File: config.mk
export PLATFORM = ihp-sg13g2
export DESIGN_NAME = alu16_nibble_seq
export DESIGN_NICKNAME = d
export VERILOG_FILES = /design/src/rtl/alu16_nibble_seq.sv
export SDC_FILE = /design/constraint.sdc
export NUM_CORES = 1
export LEC_CHECK = 0
export CAP_MARGIN = 25
export CORE_MARGIN = 24
export CORE_UTILIZATION = 30
export CTS_BUF_LIST = sg13g2_buf_8
export DETAILED_ROUTE_END_ITERATION = 8
export DONT_BUFFER_PORTS = 1
export GPL_TIMING_DRIVEN = 0
export HOLD_SLACK_MARGIN = 0.1
export PLACE_DENSITY_LB_ADDON = 0.08
export SYNTH_ARGS = -nofsm -noshare
export SYNTH_HDL_FRONTEND = slang
export SYNTH_SLANG_ARGS = --single-unit
File: constraint.sdc
create_clock -name clk -period 1.2 [get_ports clk]
set_input_delay 0.12 -clock clk [delete_from_list [all_inputs] [get_ports clk]]
set_output_delay 0.12 -clock clk [all_outputs]
set_load 0.01 [all_outputs]
File: src/rtl/alu16_nibble_seq.sv
// Nibble-serial 74181-style ALU controller: computes one nibble of the L-stage p/g per cycle
// and drives an external 4-bit sum/carry slice. It ripples the carry and assembles the word.
module alu16_nibble_seq #(
  parameter int NIBBLES = 4
) (
  input  logic                   clk,
  input  logic                   rst,
  input  logic                   start,
  input  logic [4*NIBBLES-1:0]   a,
  input  logic [4*NIBBLES-1:0]   b,
  input  logic [3:0]             s,
  input  logic                   m,
  input  logic                   ci_n,
  output logic                   busy,
  output logic                   done,
  output logic [4*NIBBLES-1:0]   y,
  output logic                   co_n,
  output logic                   aeqb,
  output logic [3:0]             slice_p,
  output logic [3:0]             slice_g,
  output logic                   slice_m,
  output logic                   slice_ci_n,
  input  logic [3:0]             slice_y,
  input  logic                   slice_co_n,
  input  logic                   slice_aeqb
);

  localparam int W  = 4 * NIBBLES;
  localparam int IW = (NIBBLES > 1) ? $clog2(NIBBLES) : 1;

  typedef enum logic [1:0] {IDLE, RUN, DONE} state_t;

  state_t          state_reg;
  logic [W-1:0]    a_reg;
  logic [W-1:0]    b_reg;
  logic [3:0]      s_reg;
  logic            m_reg;
  logic            carry_n_reg;
  logic [IW-1:0]   idx_reg;
  logic            aeqb_acc_reg;
  logic            busy_reg;
  logic            done_reg;
  logic            co_n_reg;
  logic            aeqb_reg;

  logic            running;
  logic            accept;
  logic            last_nibble;
  logic [3:0]      a_nib [NIBBLES];
  logic [3:0]      b_nib [NIBBLES];
  logic [3:0]      cur_a;
  logic [3:0]      cur_b;
  logic [3:0]      p_bits;
  logic [3:0]      g_bits;

  assign running     = (state_reg == RUN);
  // A new request is taken in IDLE and also in DONE, which gives back-to-back operation.
  assign accept      = start && (state_reg != RUN);
  assign last_nibble = (idx_reg == IW'(NIBBLES - 1));

  // Split the latched operands into nibbles and keep one result register per nibble.
  for (genvar gi = 0; gi < NIBBLES; gi++) begin : g_nibble
    logic [3:0] nib_reg;

    assign a_nib[gi] = a_reg[4*gi +: 4];
    assign b_nib[gi] = b_reg[4*gi +: 4];

    always_ff @(posedge clk) begin
      if (rst || accept) begin
        nib_reg <= 4'h0;
      end else if (running && (idx_reg == IW'(gi))) begin
        nib_reg <= slice_y;
      end
    end

    assign y[4*gi +: 4] = nib_reg;
  end

  assign cur_a = a_nib[idx_reg];
  assign cur_b = b_nib[idx_reg];

  // L-stage: active-low propagate and generate terms of the selected nibble.
  for (genvar gi = 0; gi < 4; gi++) begin : g_lstage
    assign p_bits[gi] = ~(cur_a[gi] | (cur_b[gi] & s_reg[0]) | (~cur_b[gi] & s_reg[1]));
    assign g_bits[gi] = ~((cur_a[gi] & ~cur_b[gi] & s_reg[2]) | (cur_a[gi] & cur_b[gi] & s_reg[3]));
  end

  // Outside RUN the slice sees a neutral logic-mode input with no carry.
  assign slice_p    = running ? p_bits      : 4'hF;
  assign slice_g    = running ? g_bits      : 4'hF;
  assign slice_m    = running ? m_reg       : 1'b1;
  assign slice_ci_n = running ? carry_n_reg : 1'b1;

  always_ff @(posedge clk) begin
    if (rst) begin
      state_reg    <= IDLE;
      a_reg        <= '0;
      b_reg        <= '0;
      s_reg        <= 4'h0;
      m_reg        <= 1'b0;
      carry_n_reg  <= 1'b1;
      idx_reg      <= '0;
      aeqb_acc_reg <= 1'b0;
      busy_reg     <= 1'b0;
      done_reg     <= 1'b0;
      co_n_reg     <= 1'b1;
      aeqb_reg     <= 1'b0;
    end else begin
      done_reg <= 1'b0;
      if (accept) begin
        state_reg    <= RUN;
        a_reg        <= a;
        b_reg        <= b;
        s_reg        <= s;
        m_reg        <= m;
        carry_n_reg  <= ci_n;
        idx_reg      <= '0;
        aeqb_acc_reg <= 1'b1;
        busy_reg     <= 1'b1;
        co_n_reg     <= 1'b1;
        aeqb_reg     <= 1'b0;
      end else begin
        case (state_reg)
          RUN: begin
            // The carry ripples in logic mode too; co_n simply carries no meaning then.
            carry_n_reg  <= slice_co_n;
            aeqb_acc_reg <= aeqb_acc_reg & slice_aeqb;
            if (last_nibble) begin
              state_reg <= DONE;
              busy_reg  <= 1'b0;
              done_reg  <= 1'b1;
              co_n_reg  <= slice_co_n;
              aeqb_reg  <= aeqb_acc_reg & slice_aeqb;
            end else begin
              idx_reg <= idx_reg + 1'b1;
            end
          end
          DONE:    state_reg <= IDLE;
          default: state_reg <= IDLE;
        endcase
      end
    end
  end

  assign busy = busy_reg;
  assign done = done_reg;
  assign co_n = co_n_reg;
  assign aeqb = aeqb_reg;

endmodule
==> reports/qor.yml, run 1 <==
run_status:
  status: "complete, but fails checks"
  violations: "max-fanout violations, negative setup slack"
synthesis:
  synth_comb_area_leader: "simple AND/OR/NAND/NOR gates"
  synthCells: 312
  yosysSeqAreaShare_pct: 54.4
  synth_seq_cells: 63
  muxShareOfSynthArea_pct: 6.65
  yosysUniqueCellTypes: 27
  synthTopCellsByArea: "dfrbpq_1 (54%), nand2_1 (13%), a21oi_1 (9.1%)"
  syn-cell-area_um2: 5680
  yosysTopAreaCell: "dfrbpq_1"
  synthXorXnorAreaFrac_pct: 0
  synthSimpleGateAreaFrac_pct: 21.1
  synth_compound_area_share_pct: 10.5
  synth.top_cell.area_share_pct: 54.4
  synth_warnings: 1
  avgSynthCellArea_um2: 18.2
sta:
  maxSlewHeadroom_pct: 87.1
  drv_fanout: 1
  rsz0062_at_grt: "true"
  setup_viol: 5
  worst_slack_ns: -0.0808
  clock_skew_ns: 0.00279
  final-hold-violation-count: 0
  tightest_slew_ns: 0.323
  slew_violations: 0
  finalCritPeriodShare_pct: 107
  whs_ns: 0.148
  period_minus_slack_ns: 1.28
  max_freq_mhz: 781
floorplan:
  die_h_um: 186
  tap_cells: 0
  die_w_um: 186
  start_util_pct: 31.2
  core_area_um2: 18200
  rows: 35
  ioPinCount: 77
  die_area_um2: 34400
detailed_routing:
  wl_per_cell_um: 28.0
  drtIter0Drc: 84
  num_vias: 2465
  vias_per_cell: 5.24
  wl_mm: 13.2
  drc: 0
  dr.pass1.iters: 4
  antenna_left: 0
power_and_ir_drop:
  total_power_mw: 5.11
  power_density_nw_per_um2: 661
  p_leak_nw: 702
  peakVddDrop_v: 0.0382
cts:
  cts_tree: "built"
  htreeDepth: 4
  clk_pin_slew_worst_paths_ns: 0.03
  clockBufferDepth: 2
  cts_buffers: 17
  cts.sinks: 63
  clk_latency_ns: 0.22
  ctsRootBufferMaster: "buf_8"
critical_path:
  critical_path_class: "register to output pin"
  path_cells: "buf_8 -> buf_2 -> mux4_1 -> a221oi_1"
  cp.arrival_ns: 1.16
  cp_max_fo: 5
  cp_slowest_cell: "a221oi_1"
  critical_path.endpoint_type: "output pin"
  critical-path-max-stage-delay_ns: 0.32
  critPathRequiredTime_ns: 1.08
  cp-start-kind: "register"
global_routing:
  antenna_found_initial: 0
  grt_pass1_wl_mm: 19.7
  grt_usage_pct: 5.36
  grt_max_degree: 17
  grt_pass1_vias: 2767
  overflow: 0
cells_and_area:
  num-fill-cells: 1115
  area_delta_synth_final_pct: 36.2
  fin_nets: 518
  layout.cells.most_common_list: "nand2_1 (97), tiehi (63), dfrbpq_1 (61)"
  drive_above_1_share_pct: 14.7
  finish.utilization_pct: 42.6
  final_common_cell: "nand2_1"
  antenna_cells: 0
place:
  port_buffers: 0
  post-dp-hpwl_mm: 10.2
  place_congestion: 0.483
job:
  max_cap_viol_count: 0
hold_path:
  hold_path.class: "input pin to register"
-- final cells by class --
type	count	area [µm²]	area share, %
Timing Repair Buffer	78	1160	15.0
Buffer	22	414	5.35
Clock inverter	1	5.44	0.0704
Multi-Input combinational cell	224	2190	28.3
Inverter	2	16.3	0.211
Tie cell	63	457	5.91
Clock buffer	17	401	5.19
Sequential cell	63	3090	40.0
-- cell usage after synthesis --
| master | instances |
|---|---|
| nand2_1 | 101 |
| dfrbpq_1 | 63 |
| a21oi_1 | 57 |
| nand2b_1 | 16 |
| mux4_1 | 8 |
| nor2_1 | 7 |
| and2_1 | 6 |
| buf_1 | 6 |
| buf_4 | 5 |
| buf_8 | 5 |
| a221oi_1 | 4 |
| mux2_1 | 4 |
| nor2b_1 | 4 |
| nor3_2 | 4 |
| buf_16 | 3 |
| buf_2 | 3 |
| nand3_1 | 3 |
| nor3_1 | 3 |
| o21ai_1 | 2 |
| inv_1 | 1 |
| inv_4 | 1 |
| nand2_2 | 1 |
| nand2b_2 | 1 |
| nor2_2 | 1 |
| nor2b_2 | 1 |
| or2_1 | 1 |
| tiehi | 1 |
-- critical path: cells and delay by family (launching register included) --
family	cells	cell delay (ns)
AO/OA/AOI/OAI	1	0.32
multiplexers	1	0.26
flip-flops	1	0.19
buffers and inverters	2	0.17
-- path summary, 6_finish.rpt --
check,start,endpoint,slack [ns],cells after the start
worst max register to register,state_reg[1],a_reg[13],0.09,10
worst min-delay path,start,carry_n_reg,0.15,3
worst max-delay path,idx_reg[0],slice_p[3],-0.08,4
worst min register to register,b_reg[9],b_reg[9],0.30,2
-- kinds of logic (layout without fill, tap and decap cells) --
family                 after synthesis  in the layout
and+or+nand+nor                    149            149
AOI/OAI and AO/OA                   63             63
DFF                                 63             63
buffers and inverters               24            120
muxes                               12             12
other                                1             63
-- stage by stage --
stage          instance area (µm²)  worst slack, ns  instances  TNS (ns)
2_1_floorplan                 6130            0.315        374         0
6_report                      7730          -0.0808        470    -0.188
3_3_place_gp                  6130           0.0635        374         0
4_1_cts                       7660           -0.109        466    -0.551
5_1_grt                       7730           -0.129        470    -0.615
3_5_place_dp                  6270           -0.351        394    -13.35
-- power breakdown --
group	switching [mW]	internal, mW
Sequential	0.0349	2.94
Combinational	0.209	0.281
Clock	0.610	1.03
-- per-layer routing --
| metal | GRT usage, % | routed length [µm] | part of all wire, % |
|---|---|---|---|
| Metal5 | 0 | 0 | 0 |
| Metal4 | 0.262 | 172 | 1.3 |
| Metal3 | 9.07 | 6090 | 46 |
| Metal2 | 12.5 | 6880 | 52 |
-- what timing repair did --
item / CTS / global route
pin swaps: 5 / 3
setup buffers: 9 / 5
endpoints found under the hold margin: 58 / 0
gates cloned: 0 / 0
resized for setup: 35 / 12
setup endpoints to repair: 69 / 51
hold buffers: 45 / 0
Power figures use the tool's default switching activity.
==> run 2: changes to the inputs <==
--- a/config.mk
+++ b/config.mk
@@ -5,7 +5,6 @@
 export SDC_FILE = /design/constraint.sdc
 export NUM_CORES = 1
 export LEC_CHECK = 0
-export CAP_MARGIN = 25
 export CORE_MARGIN = 24
 export CORE_UTILIZATION = 30
 export CTS_BUF_LIST = sg13g2_buf_8
@@ -14,6 +13,7 @@
 export GPL_TIMING_DRIVEN = 0
 export HOLD_SLACK_MARGIN = 0.1
 export PLACE_DENSITY_LB_ADDON = 0.08
+export SKIP_CTS_REPAIR_TIMING = 1
 export SYNTH_ARGS = -nofsm -noshare
 export SYNTH_HDL_FRONTEND = slang
 export SYNTH_SLANG_ARGS = --single-unit
==> reports/qor.yml, run 2 (same netlist as run 1, synthesis figures left out) <==
place:
  place_area_um2: 6270
  post-dp-hpwl_mm: 10.2
  port_buffers: 0
  place.detailed.instances: 394
  place_congestion: 0.483
floorplan:
  die_area_um2: 34400
  die_h_um: 186
  rows: 35
  tap_cells: 0
  die_w_um: 186
  start_util_pct: 31.2
  core_area_um2: 18200
  ioPinCount: 77
cts:
  cts_tree: "built"
  cts.sinks: 63
  ctsRootBufferMaster: "buf_8"
  clk_pin_slew_worst_paths_ns: 0.03
  htreeDepth: 4
  clockBufferDepth: 2
  clk_latency_ns: 0.22
  cts_buffers: 17
global_routing:
  grt_pass1_vias: 2549
  grt_usage_pct: 5.22
  top_usage_layer: "Metal2"
  grt_max_degree: 17
  grt.metal3_usage_pct: 8.94
  grt_pass1_wl_mm: 18.9
  antenna_found_initial: 0
  gr-usage-metal2_pct: 12.0
  metal4_usage_pct: 0.249
  overflow: 0
cells_and_area:
  num-fill-cells: 1101
  area_delta_synth_final_pct: 38.6
  finish.utilization_pct: 43.3
  final_cells: 473
  antenna_cells: 0
  fin_area_um2: 7870
  final_common_cell: "nand2_1"
  drive_above_1_share_pct: 14.6
  layout.cells.most_common_list: "nand2_1 (97), tiehi (63), dfrbpq_1 (61)"
  fin_nets: 521
critical_path:
  cp-start-kind: "register"
  cp_max_fo: 5
  crit_path_start: "idx_reg[0]"
  cp.arrival_ns: 1.16
  critPathRequiredTime_ns: 1.08
  critical_path.endpoint_type: "output pin"
  r2r_start: "idx_reg[0]"
  critical_path_class: "register to output pin"
sta:
  clock_skew_ns: 0.00246
  rsz0062_at_grt: "true"
  slew_violations: 0
  maxSlewHeadroom_pct: 88.0
  finalCritPeriodShare_pct: 106
  final-hold-violation-count: 0
  whs_ns: 0.148
  period_minus_slack_ns: 1.28
  drv_fanout: 1
  tightest_slew_ns: 0.300
  max_freq_mhz: 783
  setup_viol: 7
  worst_slack_ns: -0.0779
  fin_tns_setup_ns: -0.334
run_status:
  violations: "max-fanout violations, negative setup slack"
  status: "complete, but fails checks"
power_and_ir_drop:
  power_density_nw_per_um2: 652
  p_leak_nw: 700
  peakVddDrop_v: 0.0460
detailed_routing:
  drc: 0
  antenna_left: 0
  num_vias: 2488
  drtIter0Drc: 69
  wl_mm: 13.1
  wl_per_cell_um: 27.7
  vias_per_cell: 5.26
  dr.pass1.iters: 4
hold_path:
  hold_path.class: "input pin to register"
  hp-start: "start"
job:
  max_cap_viol_count: 0
run 2: cell type report:
cell class | instances | area [µm²] | area share, %
tie | 63 | 457 | 5.81
multi-input combinational | 224 | 2190 | 27.8
sequential | 63 | 3090 | 39.3
timing repair buffer | 81 | 1290 | 16.4
buffer | 22 | 414 | 5.26
clock inverter | 1 | 5.44 | 0.0692
clock buffer | 17 | 401 | 5.10
inverter | 2 | 16.3 | 0.208
run 2: critical path: stages (launching register included):
cell and delay (ns):
dfrbpq_2 0.19, buf_8 0.09, buf_8 0.07, mux4_1 0.28, a221oi_1 0.31
run 2: where the power goes:
part           switching (mW)  internal, mW
registers              0.0347          2.94
logic                   0.213         0.300
clock network           0.605          1.03
total                   0.852          4.27
run 2: stage by stage:
step / total power, mW / setup WS, ns
finish: 5.13 / -0.0779
global route: 5.32 / -0.145
CTS: 5.02 / -0.451
detailed placement: 3.35 / -0.351
global placement: 3.33 / 0.0635
floorplan: 3.26 / 0.315
run 2: metal layers:
layer | wire [µm] | part of all wire [%] | vias up
Metal4 | 238 | 1.8 | 0
Metal2 | 6820 | 52 | 1094
Metal1 | - | - | 1372
Metal5 | 0 | 0 | -
Metal3 | 6060 | 46 | 22
run 2: worst paths after layout:
| path | slack (ns) | endpoint | cells past startpoint |
|---|---|---|---|
| worst max-delay path | -0.08 | slice_p[2] | 4 |
| worst min-delay path | 0.15 | carry_n_reg | 3 |
| worst max register to register | 0.08 | g_nibble[1].nib_reg[2] | 10 |
| worst min register to register | 0.30 | b_reg[2] | 2 |
==> run 3: changes to the inputs <==
--- a/config.mk
+++ b/config.mk
@@ -5,6 +5,8 @@
 export SDC_FILE = /design/constraint.sdc
 export NUM_CORES = 1
 export LEC_CHECK = 0
+export CELL_PAD_IN_SITES_DETAIL_PLACEMENT = 1
+export CELL_PAD_IN_SITES_GLOBAL_PLACEMENT = 1
 export CORE_MARGIN = 24
 export CORE_UTILIZATION = 30
 export CTS_BUF_LIST = sg13g2_buf_8
==> reports/qor.yml, run 3 (same netlist as run 1, synthesis figures left out) <==
sta:
  slew_violations: 0
  worst_slack_ns: -0.117
  clock_skew_ns: 0.00892
  final-hold-violation-count: 0
  maxSlewHeadroom_pct: 87.1
  setup_viol: 7
  period_minus_slack_ns: 1.32
  max_freq_mhz: 759
  finalCritPeriodShare_pct: 110
  rsz0062_at_grt: "true"
  drv_fanout: 1
  whs_ns: 0.0923
  tightest_slew_ns: 0.324
critical_path:
  critical-path-max-stage-delay_ns: 0.34
  critPathMostFrequentCell: "buf_8"
  critPathRequiredTime_ns: 1.08
  cp_slowest_cell: "a221oi_1"
  path_cells: "buf_8 -> buf_8 -> mux4_1 -> a221oi_1"
  rr_worst_depth: 10
  reg2reg_to: "s_reg[2]"
  critical_path_class: "register to output pin"
  r2r_start: "state_reg[1]"
  timing.reg2reg.setup_slack_ns: 0.07
  cp_max_fo: 4
  critical_path.endpoint_type: "output pin"
  cp.arrival_ns: 1.20
  cp-start-kind: "register"
cells_and_area:
  layout.cells.most_common_list: "nand2_1 (96), tiehi (63), dfrbpq_1 (62)"
  final_common_cell: "nand2_1"
  num-fill-cells: 1226
  fin_nets: 518
  antenna_cells: 0
  drive_above_1_share_pct: 14.3
  final_cells: 470
  area_delta_synth_final_pct: 36.8
  fin_area_um2: 7760
cts:
  clk_pin_slew_worst_paths_ns: 0.03
  cts_buffers: 17
  cts.sinks: 63
  ctsRootBufferMaster: "buf_8"
  clockBufferDepth: 2
  htreeDepth: 4
  cts_tree: "built"
  clk_latency_ns: 0.23
power_and_ir_drop:
  p_sw_share_pct: 16.6
  p_switching_uw: 850
  power_frac_seq_pct: 58.2
  p_leak_nw: 667
  comb_power_share_pct: 10.0
  peakVddDrop_v: 0.00822
  power_density_nw_per_um2: 659
  total_power_mw: 5.12
  internal-power_mw: 4.26
  pwr-share-clk_pct: 31.8
floorplan:
  tap_cells: 0
  ioPinCount: 77
  start_util_pct: 31.2
  die_area_um2: 34400
  rows: 35
  core_area_um2: 18200
  die_w_um: 186
  die_h_um: 186
detailed_routing:
  drtIter0Drc: 122
  drc: 0
  vias_per_cell: 5.25
  wl_per_cell_um: 29.2
  wl_mm: 13.7
  antenna_left: 0
  dr.pass1.iters: 4
  num_vias: 2466
global_routing:
  grt_usage_pct: 5.29
  antenna_found_initial: 0
  grt_pass1_wl_mm: 19.1
  overflow: 0
  grt_max_degree: 17
  grt_pass1_vias: 2542
hold_path:
  min_path_cells: 2
  holdPathEnd: "aeqb_acc_reg"
  hp-start: "slice_aeqb"
  hold_path.class: "input pin to register"
run_status:
  violations: "max-fanout violations, negative setup slack"
  status: "complete, but fails checks"
place:
  place.detailed.instances: 394
  port_buffers: 0
  post-dp-hpwl_mm: 10.6
  place_area_um2: 6270
  place_congestion: 0.491
job:
  max_cap_viol_count: 0
## run 3: cell count changes in the layout (fill, tap and decap cells not counted), moves of 2 or more
cell   change
buf_1      -2
buf_2      +4
buf_4      -2
buf_8      -2
## run 3: worst max path at each step
stage	start	end	slack [ns]	depth (start not counted)
final	idx_reg[0]	slice_p[2]	-0.12	4
after global placement	idx_reg[1]	slice_p[2]	0.05	3
after detailed placement	state_reg[1]	g_nibble[2].nib_reg[0]	-0.38	10
after floorplan	state_reg[1]	co_n	0.31	8
after global routing	idx_reg[0]	slice_p[1]	-0.19	5
after CTS	idx_reg[0]	slice_p[1]	-0.47	6
## run 3: critical path, delay by kind of cell (launching register included)
family	cells	cell delay, ns
buf+inv	2	0.15
flops	1	0.19
compound gates	1	0.34
mux	1	0.29
## run 3: routing by layer
| layer | wire [µm] | global-route usage [%] | vias up |
|---|---|---|---|
| Metal1 | - | - | 1357 |
| Metal2 | 7210 | 12.1 | 1109 |
| Metal3 | 6520 | 9.34 | 0 |
| Metal4 | 0 | 0 | 0 |
| Metal5 | 0 | 0 | - |
## run 3: power by group through the flow
stage          Combinational [mW]  Clock [mW]  Sequential [mW]
6_report                    0.510        1.63             2.98
2_1_floorplan               0.269           0             2.99
4_1_cts                     0.356        1.68             2.98
3_5_place_dp                0.354           0             3.00
5_1_grt                     0.557        1.76             2.98
3_3_place_gp                0.332           0             3.00
## run 3: through the flow
step	util [%]	TNS, ns	setup WS (ns)
after floorplan	-	0	0.315
final	42.7	-0.452	-0.117
after CTS	36.8	-17.20	-0.467
after detailed placement	34.5	-14.30	-0.377
after global placement	33.7	0	0.0494
after global routing	42.7	-1.05	-0.193
## run 3: layout make-up
cell class,count,area (µm²),area share (%)
Inverter,2,16.3,0.210
Timing Repair Buffer,78,1190,15.3
Clock inverter,1,5.44,0.0701
Buffer,22,421,5.42
Multi-Input combinational cell,224,2190,28.2
Tie cell,63,457,5.89
Sequential cell,63,3090,39.8
Clock buffer,17,401,5.17
